--- src/rtl/debounce_pkg.sv ---
// rtl/debounce_pkg.sv - shared constants, width helper and per-channel state record for the debouncer
//
// Purpose : common definitions imported by debounce_tick and debouncer_multi.
// Contents: default TICK_DIV / STABLE_COUNT / LONG_PRESS_TICKS values,
//           cntWidth() helper for counter sizing, chanState_t record.
// Config  : DEBOUNCER_LONG_PRESS_EN adds the hold counter to chanState_t.
package debounce_pkg;

    localparam int DEFAULT_TICK_DIV         = 5;
    localparam int DEFAULT_STABLE_COUNT     = 7;
    localparam int DEFAULT_LONG_PRESS_TICKS = 250;

    // Widest counter the per-channel record can hold.
    localparam int CNT_W_MAX = 16;

    // Bits needed to hold values 0..maxVal, never less than one bit.
    function automatic int cntWidth(input int maxVal);
        return (maxVal < 2) ? 1 : $clog2(maxVal + 1);
    endfunction

    typedef struct packed {
        logic                 level;   // accepted debounced level
        logic [CNT_W_MAX-1:0] agree;   // consecutive disagreeing ticks seen
`ifdef DEBOUNCER_LONG_PRESS_EN
        logic [CNT_W_MAX-1:0] hold;    // ticks held while level is 1
`endif
    } chanState_t;

endpackage

--- src/rtl/debounce_tick.sv ---
// rtl/debounce_tick.sv - shared sample-tick generator for the debouncer
//
// Purpose : divides clk by TICK_DIV; tick is high in the cycle the counter
//           sits at TICK_DIV-1, and the counter wraps on that cycle.
// Ports   : clk     - system clock
//           reset_n - asynchronous active-low reset
//           enable  - 1 = count, 0 = hold counter and force tick low
//           tick    - one-cycle sample strobe
module debounce_tick
    import debounce_pkg::*;
#(
    parameter int TICK_DIV = DEFAULT_TICK_DIV
) (
    input  logic clk,
    input  logic reset_n,
    input  logic enable,
    output logic tick
);

    localparam int CW = cntWidth(TICK_DIV - 1);

    logic [CW-1:0] count;
    logic          atTop;

    assign atTop = (int'(count) == TICK_DIV - 1);
    assign tick  = enable & atTop;

    always_ff @(posedge clk or negedge reset_n) begin
        if (!reset_n) begin
            count <= '0;
        end else if (enable) begin
            count <= atTop ? '0 : count + CW'(1);
        end
    end

endmodule

--- src/rtl/debouncer_multi.sv ---
// rtl/debouncer_multi.sv - multi-channel push-button debouncer with press/release pulses
//
// Purpose : synchronises CHANNELS raw pins, samples them on a shared tick and
//           accepts a new level after STABLE_COUNT consecutive disagreeing ticks.
// Ports   : clk       - system clock
//           reset_n   - asynchronous active-low reset
//           enable    - 1 = sampling runs, 0 = debounce state frozen
//           buttonIn  - raw asynchronous pins (polarity set by INVERT)
//           buttonOut - debounced level, 1 = pressed
//           pressed   - one-cycle pulse on accepted 0->1
//           released  - one-cycle pulse on accepted 1->0
//           longPress - one-cycle pulse after LONG_PRESS_TICKS ticks held
// Config  : DEBOUNCER_LONG_PRESS_EN enables the long-press counter; without it
//           longPress is tied to 0.
module debouncer_multi
    import debounce_pkg::*;
#(
    parameter int                  CHANNELS         = 4,
    parameter int                  TICK_DIV         = DEFAULT_TICK_DIV,
    parameter int                  STABLE_COUNT     = DEFAULT_STABLE_COUNT,
    parameter logic [CHANNELS-1:0] INVERT           = '0,
    parameter int                  LONG_PRESS_TICKS = DEFAULT_LONG_PRESS_TICKS
) (
    input  logic                clk,
    input  logic                reset_n,
    input  logic                enable,
    input  logic [CHANNELS-1:0] buttonIn,
    output logic [CHANNELS-1:0] buttonOut,
    output logic [CHANNELS-1:0] pressed,
    output logic [CHANNELS-1:0] released,
    output logic [CHANNELS-1:0] longPress
);

    logic [CHANNELS-1:0] sync1;
    logic [CHANNELS-1:0] sync2;
    logic [CHANNELS-1:0] sample;
    logic                tick;
    chanState_t          st [CHANNELS];

    debounce_tick #(
        .TICK_DIV (TICK_DIV)
    ) uTick (
        .clk     (clk),
        .reset_n (reset_n),
        .enable  (enable),
        .tick    (tick)
    );

    // The synchroniser keeps running while enable is low so that a resumed
    // channel never sees a stale pin value.
    always_ff @(posedge clk or negedge reset_n) begin
        if (!reset_n) begin
            sync1 <= '0;
            sync2 <= '0;
        end else begin
            sync1 <= buttonIn;
            sync2 <= sync1;
        end
    end

    assign sample = sync2 ^ INVERT;

    always_comb begin
        buttonOut = '0;
        for (int i = 0; i < CHANNELS; i++) begin
            buttonOut[i] = st[i].level;
        end
    end

    always_ff @(posedge clk or negedge reset_n) begin
        if (!reset_n) begin
            for (int i = 0; i < CHANNELS; i++) begin
                st[i] <= '0;
            end
            pressed  <= '0;
            released <= '0;
`ifdef DEBOUNCER_LONG_PRESS_EN
            longPress <= '0;
`endif
        end else begin
            pressed  <= '0;
            released <= '0;
`ifdef DEBOUNCER_LONG_PRESS_EN
            longPress <= '0;
`endif
            for (int i = 0; i < CHANNELS; i++) begin
                if (tick) begin
                    if (sample[i] == st[i].level) begin
                        // A bounce back to the current level restarts qualification.
                        st[i].agree <= '0;
                    end else if (int'(st[i].agree) + 1 >= STABLE_COUNT) begin
                        st[i].level <= sample[i];
                        st[i].agree <= '0;
                        pressed[i]  <= sample[i];
                        released[i] <= ~sample[i];
                    end else begin
                        st[i].agree <= st[i].agree + CNT_W_MAX'(1);
                    end
                end
`ifdef DEBOUNCER_LONG_PRESS_EN
                // Saturating at LONG_PRESS_TICKS makes the pulse fire once per
                // press; dropping the level clears the count and re-arms it.
                if (!st[i].level) begin
                    st[i].hold <= '0;
                end else if (tick && (int'(st[i].hold) < LONG_PRESS_TICKS)) begin
                    st[i].hold   <= st[i].hold + CNT_W_MAX'(1);
                    longPress[i] <= (int'(st[i].hold) + 1 == LONG_PRESS_TICKS);
                end
`endif
            end
        end
    end

`ifndef DEBOUNCER_LONG_PRESS_EN
    // Long-press compiled out: output tied low for any sane LONG_PRESS_TICKS.
    if (LONG_PRESS_TICKS >= 0) begin : gLongPressOff
        assign longPress = '0;
    end
`endif

endmodule

--- config.mk ---
export PLATFORM = asap7
export DESIGN_NAME = debouncer_multi
export DESIGN_NICKNAME = d
export VERILOG_FILES = /design/src/rtl/debounce_pkg.sv /design/src/rtl/debounce_tick.sv /design/src/rtl/debouncer_multi.sv
export SDC_FILE = /design/constraint.sdc
export NUM_CORES = 1
export LEC_CHECK = 0
export ABC_AREA = 1
export BUFFER_PORTS_ARGS = -buffer_cell BUFx2_ASAP7_75t_R
export CORE_MARGIN = 1
export CORE_UTILIZATION = 35
export CORNER = TC
export DETAILED_ROUTE_END_ITERATION = 8
export PLACE_DENSITY_LB_ADDON = 0.1
export RECOVER_POWER = 25
export SYNTH_ARGS = -nofsm -noshare
export SYNTH_HDL_FRONTEND = slang
export SYNTH_HIERARCHICAL = 1
export SYNTH_MINIMUM_KEEP_SIZE = 0
export SYNTH_SLANG_ARGS = --single-unit
--- constraint.sdc ---
# times in ps, capacitances in fF
create_clock -name clk -period 300 [get_ports clk]
set_clock_uncertainty 20 [all_clocks]
set_input_delay 60 -clock clk [delete_from_list [all_inputs] [get_ports clk]]
set_output_delay 60 -clock clk [all_outputs]
set_load 1 [all_outputs]
==> results.yml, run 1 <==
critical_path:
  setup.worst_path.end_class: "flip-flop"
  reg2reg_depth: 6
  startpoint_type: "flip-flop"
  reg2reg_to: "buttonOut[2]"
  worstSetupPathType: "flip-flop to flip-flop"
  r2r_slack_ps: 22
  critPathRequiredTime_ps: 315
  crit_arrival_ps: 293
  cp_max_fo: 5
  r2r-start: "uTick/count[1]"
synthesis:
  yosysTopAreaCellShare_pct: 52.54
  ys_types: 23
  synth_warnings: 33
  syn_avg_cell_area_um2: 0.1578
  yosysMostFrequentCell: "DFFASRHQNx1"
  yosysSeqAreaShare_pct: 52.54
  synth_top_area_cell: "DFFASRHQNx1"
  synthArstFlopShare_pct: 100.0
  synthCells: 160
  synth-main-ff-cell: "DFFASRHQNx1"
  syn_area_um2: 25.25
  netlist_top_cells_count: "35 x DFFASRHQNx1, 22 x INVx1, 20 x NOR2x1"
  synth_area_leaders: "DFFASRHQNx1 53%, NOR2x1 6.9%, OAI21x1 6.5%"
  ys_ff_latch: 35
route:
  dr_wl_m4_um: 17
  vias: 1420
  drt_first_pass_iters: 2
  m3_length_um: 194
  drc_errors: 0
  routed_wl_um: 342
  ant_nets: 0
  wl_m2_um: 112
  drtIter0Drc: 51
  wl_per_cell_um: 1.208
  vias_per_cell: 5.018
sta:
  rsz0062_at_grt: "no"
  finalHoldViolCount: 0
  tns_ps: 0
  timing.fmax_ghz: 3.591
  worstMarginPinSlew_ps: 154.0
  hold_slack_ps: 3.210
  period_share_pct: 92.82
  maxSlewHeadroom_pct: 51.88
  min_period_ps: 278.5
  setup_viol: 0
  fin_ws_ps: 21.54
  finalMaxSlewViolations: 0
clocking:
  numCtsBuffers: 5
  insertion_delay_ps: 52
  cts_sinks: 35
  cts_root_buffer: "BUFx2"
  cts_tree: "built"
  htreeDepth: 2
  cts.path.max_buffers: 2
  cts.reportedPaths.clkPinSlew_ps: 30
finish:
  drive_gt1_share_pct: 25.34
  syn_to_final_growth_pct: 20.61
  finish.utilization_pct: 43.20
  nNetsFinal: 228
  antenna_cells: 0
  nFillCells: 374
  final_cells: 283
placement:
  dp_slack_ps: 19.86
  dp_hpwl_um: 254.6
  placed_cells: 268
  gp_congestion: 0.5275
  io_buffer_count: 18
min_path:
  worstHoldEndpoint: "uTick/count[1]"
  min_from: "enable"
  holdPathStages: 2
  hold_class: "input port to flip-flop"
power:
  ir_worst_vdd_v: 0.003838
  leakage_uw: 0.01824
  power.density_nw_per_um2: 14700
grt:
  grt_usage_pct: 4.197
  grt_pass1_vias: 1417
  grt_overflow: 0
  grt_max_degree: 36
  grt_pass1_wl_um: 594
floorplan:
  start_util_pct: 35.82
  die_y_um: 10.49
  die-area_um2: 110.1
  coreArea_um2: 70.51
  rows: 31
  io_pins: 23
  die_w_um: 10.49
status:
  status: "completed"
flow_run:
  max_cap_viol_count: 0
==> logic make-up after synthesis <==
family	share of synthesized area [%]
xor gates and xnor gates	5.081
and+or+nand+nor	22.98
other	0.5196
DFF	52.54
AOI/OAI and AO/OA	10.05
buffers and inverters	8.834
==> cell usage in the layout, fill, tap and decap left out, types with 3 or more instances in the layout <==
cell | synthesis | final
AND4x1 | 3 | 3
INVx2 | 3 | 3
TIELOx1 | 1 | 4
NAND2x1 | 17 | 17
NOR3x1 | 7 | 7
NOR2x1 | 20 | 20
AOI21x1 | 7 | 7
NAND2x2 | 3 | 3
TIEHIx1 | 2 | 35
OAI21x1 | 14 | 14
XOR2x2 | 4 | 4
BUFx2 | 8 | 31
XNOR2x2 | 4 | 4
INVx1 | 22 | 22
DFFASRHQNx1 | 35 | 35
==> critical path, stage by stage (launching register included) <==
cell         delay [ps]
DFFASRHQNx1          80
NAND2x1              36
NOR2x1               37
BUFx3                35
NAND2x1              27
NAND2x1              16
OAI21x1              10
==> where the power goes <==
part           switching (µW)  total [µW]  leakage, µW  internal (µW)
clock                    44.5        86.5     0.000887           42.0
combinational            91.7         163       0.0117           71.6
sequential               42.0         198      0.00570            156
==> stage by stage <==
| stage | instance area (µm²) | total power, µW |
|---|---|---|
| after floorplan | 26.83 | 350.5 |
| after global placement | 29.13 | 361.4 |
| after detailed placement | 29.13 | 365.0 |
| after CTS | 30.31 | 451.3 |
| after global routing | 30.46 | 465.4 |
| final | 30.46 | 447.8 |
==> per-layer routing <==
metal / part of all wire (%) / GRT usage, %
M2: 33 / 7.406
M3: 57 / 9.324
M4: 5.0 / 1.580
M5: 5.0 / 2.103
M6: 0 / 0
M7: 0 / 0
==> sequential cells by signal, summed over array words and instances, names as in the netlist <==
register and count:
buttonOut 4, pressed 4, released 4, sample 4, st 12, sync1 4
uTick/count 3
==> how the worst max path moves through the flow <==
| stage | start | end | slack [ps] | depth (start not counted) |
|---|---|---|---|---|
| finish | uTick/count[1] | buttonOut[2] | 22 | 6 |
| detailed placement | uTick/count[1] | buttonOut[2] | 20 | 6 |
| CTS | uTick/count[1] | buttonOut[2] | 21 | 6 |
| floorplan | uTick/count[1] | buttonOut[2] | 33 | 6 |
| global placement | uTick/count[1] | buttonOut[2] | 25 | 6 |
| global route | uTick/count[1] | buttonOut[2] | 11 | 6 |
==> timing repair <==
action | 4_1_cts | 5_1_grt
setup buffers | 0 | 0
gates resized for setup | 0 | 0
hold buffers | 6 | 2
endpoints found under the setup margin | 0 | 0
hold endpoints to repair | 4 | 2
==> cell type report <==
cell class,count,area (µm²),area share [%]
clock buffers,7,0.7436,2.441
inverters,26,1.239,4.069
multi-input cells,86,9.623,31.59
flip-flops and latches,35,13.27,43.56
well taps,62,1.808,5.936
tie cells,39,1.706,5.601
repair buffers,28,2.070,6.798
Power figures use the tool's default switching activity.
==> run 2, diff against run 1 <==
--- a/config.mk
+++ b/config.mk
@@ -10,6 +10,7 @@
 export CORE_MARGIN = 1
 export CORE_UTILIZATION = 35
 export CORNER = TC
+export CTS_BUF_LIST = BUFx4_ASAP7_75t_R BUFx8_ASAP7_75t_R BUFx16f_ASAP7_75t_R
 export DETAILED_ROUTE_END_ITERATION = 8
 export PLACE_DENSITY_LB_ADDON = 0.1
 export RECOVER_POWER = 25
==> run 2 against run 1 <==
Cell area fell by 0.48%; global-route usage fell by 0.058 points; fmax rose by 1.1%; sequential share of layout area rose by 0.21 points; critical path type unchanged; clock power barely moved; largest cell class unchanged; sequential cell count did not move; power barely moved.
==> results.yml, run 2 (synthesis gave the netlist of run 1 again) <==
finish:
  antenna_cells: 0
  largest_reg_flops: 12
  layout_common_cells: "35 x DFFASRHQNx1, 35 x TIEHIx1, 24 x BUFx2, 22 x INVx1, 20 x NOR2x1"
  nNetsFinal: 226
  nFillCells: 376
  syn_to_final_growth_pct: 20.03
  top_register: "st"
  finish.utilization_pct: 42.99
  drive_gt1_share_pct: 24.66
  final_cell_area_um2: 30.31
critical_path:
  crit_path_start: "uTick/count[1]"
  r2r_slack_ps: 25
  cp_max_fo: 5
  reg2reg_depth: 6
  r2r-start: "uTick/count[1]"
  cp_slowest_stage_delay_ps: 77
  critPathRequiredTime_ps: 316
  setup.worst_path.end_class: "flip-flop"
  worstSetupPathType: "flip-flop to flip-flop"
  cp_top_family: "simple AND/OR/NAND/NOR gates"
  critical_path.cell_chain: "NAND2x1 > NOR2x1 > BUFx3 > NAND2x2 > NAND2x1 > OAI21x1"
  crit_arrival_ps: 291
  cp_common_cell: "NAND2x1"
  startpoint_type: "flip-flop"
  cp_num_buf_inv: 1
  critPathSlowestCell: "DFFASRHQNx1"
  reg2reg_to: "buttonOut[3]"
clocking:
  cts_sinks: 35
  numCtsBuffers: 5
  cts.path.max_buffers: 2
  cts.reportedPaths.clkPinSlew_ps: 20
  cts_setup_buffers: 0
  htreeDepth: 2
  cts_tree: "built"
  cts_root_buffer: "BUFx4"
  insertion_delay_ps: 54
sta:
  setup_viol: 0
  min_period_ps: 275.3
  maxSlewHeadroom_pct: 52.63
  finalHoldViolCount: 0
  finalMaxSlewViolations: 0
  worstMarginPinSlew_ps: 151.6
  timing.fmax_ghz: 3.632
  period_share_pct: 91.77
  tns_ps: 0
  rsz0062_at_grt: "no"
  fin_ws_ps: 24.68
floorplan:
  io_pins: 23
  die_y_um: 10.49
  coreArea_um2: 70.51
  start_util_pct: 35.82
  die_w_um: 10.49
  rows: 31
  die-area_um2: 110.1
route:
  drt_first_pass_iters: 4
  drc_errors: 0
  wl_per_cell_um: 1.206
  vias_per_cell: 5.007
  routed_wl_um: 339
  vias: 1407
  ant_nets: 0
  drtIter0Drc: 58
grt:
  grt_overflow: 0
  grt_pass1_wl_um: 591
  grt_pass1_vias: 1412
  grt_usage_pct: 4.139
  grt_max_degree: 36
power:
  ir_worst_vdd_v: 0.002744
  power.density_nw_per_um2: 14780
  leakage_uw: 0.01810
placement:
  gp_congestion: 0.5275
  placed_area_um2: 29.13
  dp_slack_ps: 19.86
  dp_hpwl_um: 254.6
  io_buffer_count: 18
flow_run:
  max_cap_viol_count: 0
min_path:
  worstHoldEndpoint: "sync1[2]"
  holdPathStages: 2
  hold_class: "input port to flip-flop"
  min_from: "buttonIn[2]"
status:
  status: "completed"
-- run 2: cell count changes in the layout (fill, tap and decap cells not counted) --
cell | before | now
BUFx2 | 31 | 24
BUFx4 | 0 | 5
BUFx10 | 1 | 0
INVx2 | 3 | 4
-- run 2: worst max path at each step --
stage | slack, ps | cells after the start | to
finish | 25 | 6 | buttonOut[3]
global route | 14 | 6 | buttonOut[2]
CTS | 23 | 6 | buttonOut[2]
detailed placement | 20 | 6 | buttonOut[2]
global placement | 25 | 6 | buttonOut[2]
floorplan | 33 | 6 | buttonOut[2]
-- run 2: per-stage QoR --
| step | power (µW) | hold WS [ps] | cells |
|---|---|---|---|
| floorplan | 350.5 | 18.84 | 196 |
| global placement | 361.4 | 27.15 | 268 |
| CTS | 451.6 | 0.3617 | 279 |
| detailed placement | 365.0 | 27.29 | 268 |
| finish | 448.2 | 2.047 | 281 |
| global route | 465.7 | 0.3803 | 281 |
-- run 2: per-layer routing --
layer | global-route usage (%) | routed length [µm] | up-vias
M7 | 0 | 0 | -
M2 | 7.406 | 115 | 790
M4 | 1.580 | 14 | 24
M1 | - | - | 555
M6 | 0 | 0 | 0
M5 | 1.874 | 16 | 0
M3 | 9.239 | 191 | 38
-- run 2: area by class of cell --
class	count	area, µm²	area share [%]
Inverter	26	1.239	4.089
Multi-Input combinational cell	86	9.623	31.75
Tie cell	39	1.706	5.628
Clock buffer	6	0.6853	2.261
Tap cell	62	1.808	5.964
Clock inverter	1	0.05832	0.1924
Timing Repair Buffer	26	1.925	6.349
Sequential cell	35	13.27	43.77
-- run 2: power breakdown --
group | switching [µW] | internal (µW) | total [µW] | leakage [µW]
logic | 91.6 | 71.3 | 163 | 0.0115
registers | 42.3 | 157 | 199 | 0.00570
clock network | 44.3 | 42.1 | 86.4 | 0.000887
-- run 2: worst reg2reg max path, delay by kind of cell (launching register included) --
kind / cells / stage delay [ps]
simple gates: 4 / 115
flops: 1 / 77
buf+inv: 1 / 35
compound gates: 1 / 10
-- run 2: repair_timing --
item,in CTS,in global routing
hold endpoints to repair,4,2
hold buffers,4,2
gates resized for setup,0,0
==> run 3, diff against run 2 <==
--- a/config.mk
+++ b/config.mk
@@ -8,9 +8,10 @@
 export ABC_AREA = 1
 export BUFFER_PORTS_ARGS = -buffer_cell BUFx2_ASAP7_75t_R
 export CORE_MARGIN = 1
-export CORE_UTILIZATION = 35
+export CORE_UTILIZATION = 54
 export CORNER = TC
 export CTS_BUF_LIST = BUFx4_ASAP7_75t_R BUFx8_ASAP7_75t_R BUFx16f_ASAP7_75t_R
+export CTS_CLUSTER_DIAMETER = 50
 export DETAILED_ROUTE_END_ITERATION = 8
 export PLACE_DENSITY_LB_ADDON = 0.1
 export RECOVER_POWER = 25
==> run 3 against run 2 <==
Worst hold slack better by 0.49 ps; sequential power hardly changed; sequential share of layout area grew 0.084 points; largest cell class unchanged; worst setup slack lost 5.3 ps; global-route usage up 1.6 points; via count is 1.2% lower; routed wire length down 2.1%; fmax decreased by 1.9%; non-clock buffer count increased by 1.
==> results.yml, run 3 (synthesis gave the netlist of run 1 again) <==
clocking:
  post_cts_resized: 0
  htreeDepth: 2
  cts_tree: "built"
  insertion_delay_ps: 54
  numCtsBuffers: 5
  cts_sinks: 35
  cts_root_buffer: "BUFx4"
  cts.path.max_buffers: 2
  cts.reportedPaths.clkPinSlew_ps: 21
floorplan:
  die_w_um: 8.838
  rows: 25
  io_pins: 23
  die-area_um2: 78.11
  coreArea_um2: 45.93
  die_y_um: 8.838
  start_util_pct: 54.99
grt:
  grt_overflow: 0
  grt_max_degree: 36
  grt_pass1_vias: 1395
  grt_pass1_wl_um: 563
  grt_usage_pct: 5.759
sta:
  timing.fmax_ghz: 3.563
  period_share_pct: 93.55
  finalHoldViolCount: 0
  worstMarginPinSlew_ps: 151.0
  tns_ps: 0
  rsz0062_at_grt: "no"
  setup_viol: 0
  hold_slack_ps: 2.536
  finalMaxSlewViolations: 0
  min_period_ps: 280.6
  maxSlewHeadroom_pct: 52.81
power:
  power.internal_uw: 287.7
  seqPwrFrac_pct: 42.4
  ir_worst_vdd_v: 0.003386
  leakage_uw: 0.01841
  power.density_nw_per_um2: 15410
  swShare_pct: 38.27
  combPwrFrac_pct: 35.9
  p_clk_share_pct: 21.7
  switchingPower_uw: 178.4
min_path:
  worstHoldEndpoint: "sync1[1]"
  hold_class: "input port to flip-flop"
  min_from: "buttonIn[1]"
  holdPathStages: 2
route:
  vias_per_cell: 5.129
  routed_wl_um: 332
  drtIter0Drc: 36
  m3_length_um: 182
  dr_wl_m4_um: 21
  wl_m2_um: 116
  wl_per_cell_um: 1.225
  ant_nets: 0
  vias: 1390
  drc_errors: 0
  drt_first_pass_iters: 3
flow_run:
  max_cap_viol_count: 0
critical_path:
  reg2reg_depth: 6
  cp_top_family: "simple AND/OR/NAND/NOR gates"
  setup.worst_path.end_class: "flip-flop"
  startpoint_type: "flip-flop"
  critPathRequiredTime_ps: 316
  cp_common_cell: "NOR2x1"
  worstSetupPathType: "flip-flop to flip-flop"
  cp_max_fo: 8
  reg2reg_to: "st[36]"
  crit_arrival_ps: 297
  critPathSlowestCell: "DFFASRHQNx1"
  cp_slowest_stage_delay_ps: 75
  crit_cells: 6
  cp_num_buf_inv: 1
  critical_path.cell_chain: "NAND2x1 > NOR2x1 > BUFx3 > NAND2x2 > OAI21x1 > NOR2x1"
  r2r-start: "uTick/count[0]"
  r2r_slack_ps: 19
status:
  status: "completed"
finish:
  nFillCells: 227
  regArea_um2: 13.27
  layout_common_cells: "35 x DFFASRHQNx1, 35 x TIEHIx1, 25 x BUFx2, 22 x INVx1, 20 x NOR2x1"
  top_register: "st"
  drive_gt1_share_pct: 25.34
  multiInputGateArea_um2: 9.623
  syn_to_final_growth_pct: 19.80
  antenna_cells: 0
  nNetsFinal: 227
  largest_reg_flops: 12
placement:
  io_buffer_count: 18
  dp_hpwl_um: 251.1
  gp_congestion: 0.4928
-- run 3: changes by cell type in the layout (fill, tap and decap cells not counted), sizes merged --
cell  delta
INV      -1
BUF      +3
-- run 3: layout make-up --
type | count | share of cell area, %
inverter | 26 | 4.096
sequential | 35 | 43.86
clock buffer | 8 | 3.181
tie | 39 | 5.639
timing repair buffer | 27 | 6.602
multi-input combinational | 86 | 31.81
tap | 50 | 4.819
-- run 3: timing repair --
| item | in CTS | in global routing |
|---|---|---|
| endpoints found under the hold margin | 4 | 3 |
| hold buffers | 4 | 3 |
| setup buffers | 0 | 0 |
| setup endpoints to repair | 0 | 0 |
-- run 3: worst max path at each step --
| stage | slack, ps | end | from |
|---|---|---|---|
| final | 19 | st[36] | uTick/count[0] |
| after global routing | 11 | st[36] | uTick/count[0] |
| after CTS | 20 | st[36] | uTick/count[0] |
| after detailed placement | 18 | buttonOut[1] | enable |
| after global placement | 23 | buttonOut[1] | enable |
| after floorplan | 33 | buttonOut[2] | uTick/count[1] |
-- run 3: power groups by stage --
stage	clock network (µW)	registers (µW)	logic, µW
2_1_floorplan	0	198	153
3_3_place_gp	0	200	163
3_5_place_dp	0	201	166
4_1_cts	102	198	167
5_1_grt	107	200	175
6_report	101	198	167
-- run 3: routing by layer --
metal,part of all wire (%),track usage [%],vias to the layer above
M2,35,10.05,772
M3,55,12.33,42
M1,-,-,558
M5,3.6,2.623,0
M7,0,0,-
M4,6.3,3.088,18
M6,0,0,0
-- run 3: per-stage QoR --
step / total power (µW) / instances / util, % / instance area [µm²] / setup WS, ps
detailed placement: 366.9 / 256 / 62.67 / 28.78 / 17.73
global route: 481.4 / 271 / 65.87 / 30.25 / 11.44
finish: 466.2 / 271 / 65.87 / 30.25 / 19.36
CTS: 467.5 / 268 / 65.40 / 30.03 / 19.83
global placement: 362.7 / 256 / 62.67 / 28.78 / 22.63
floorplan: 350.5 / 196 / - / 26.83 / 32.71
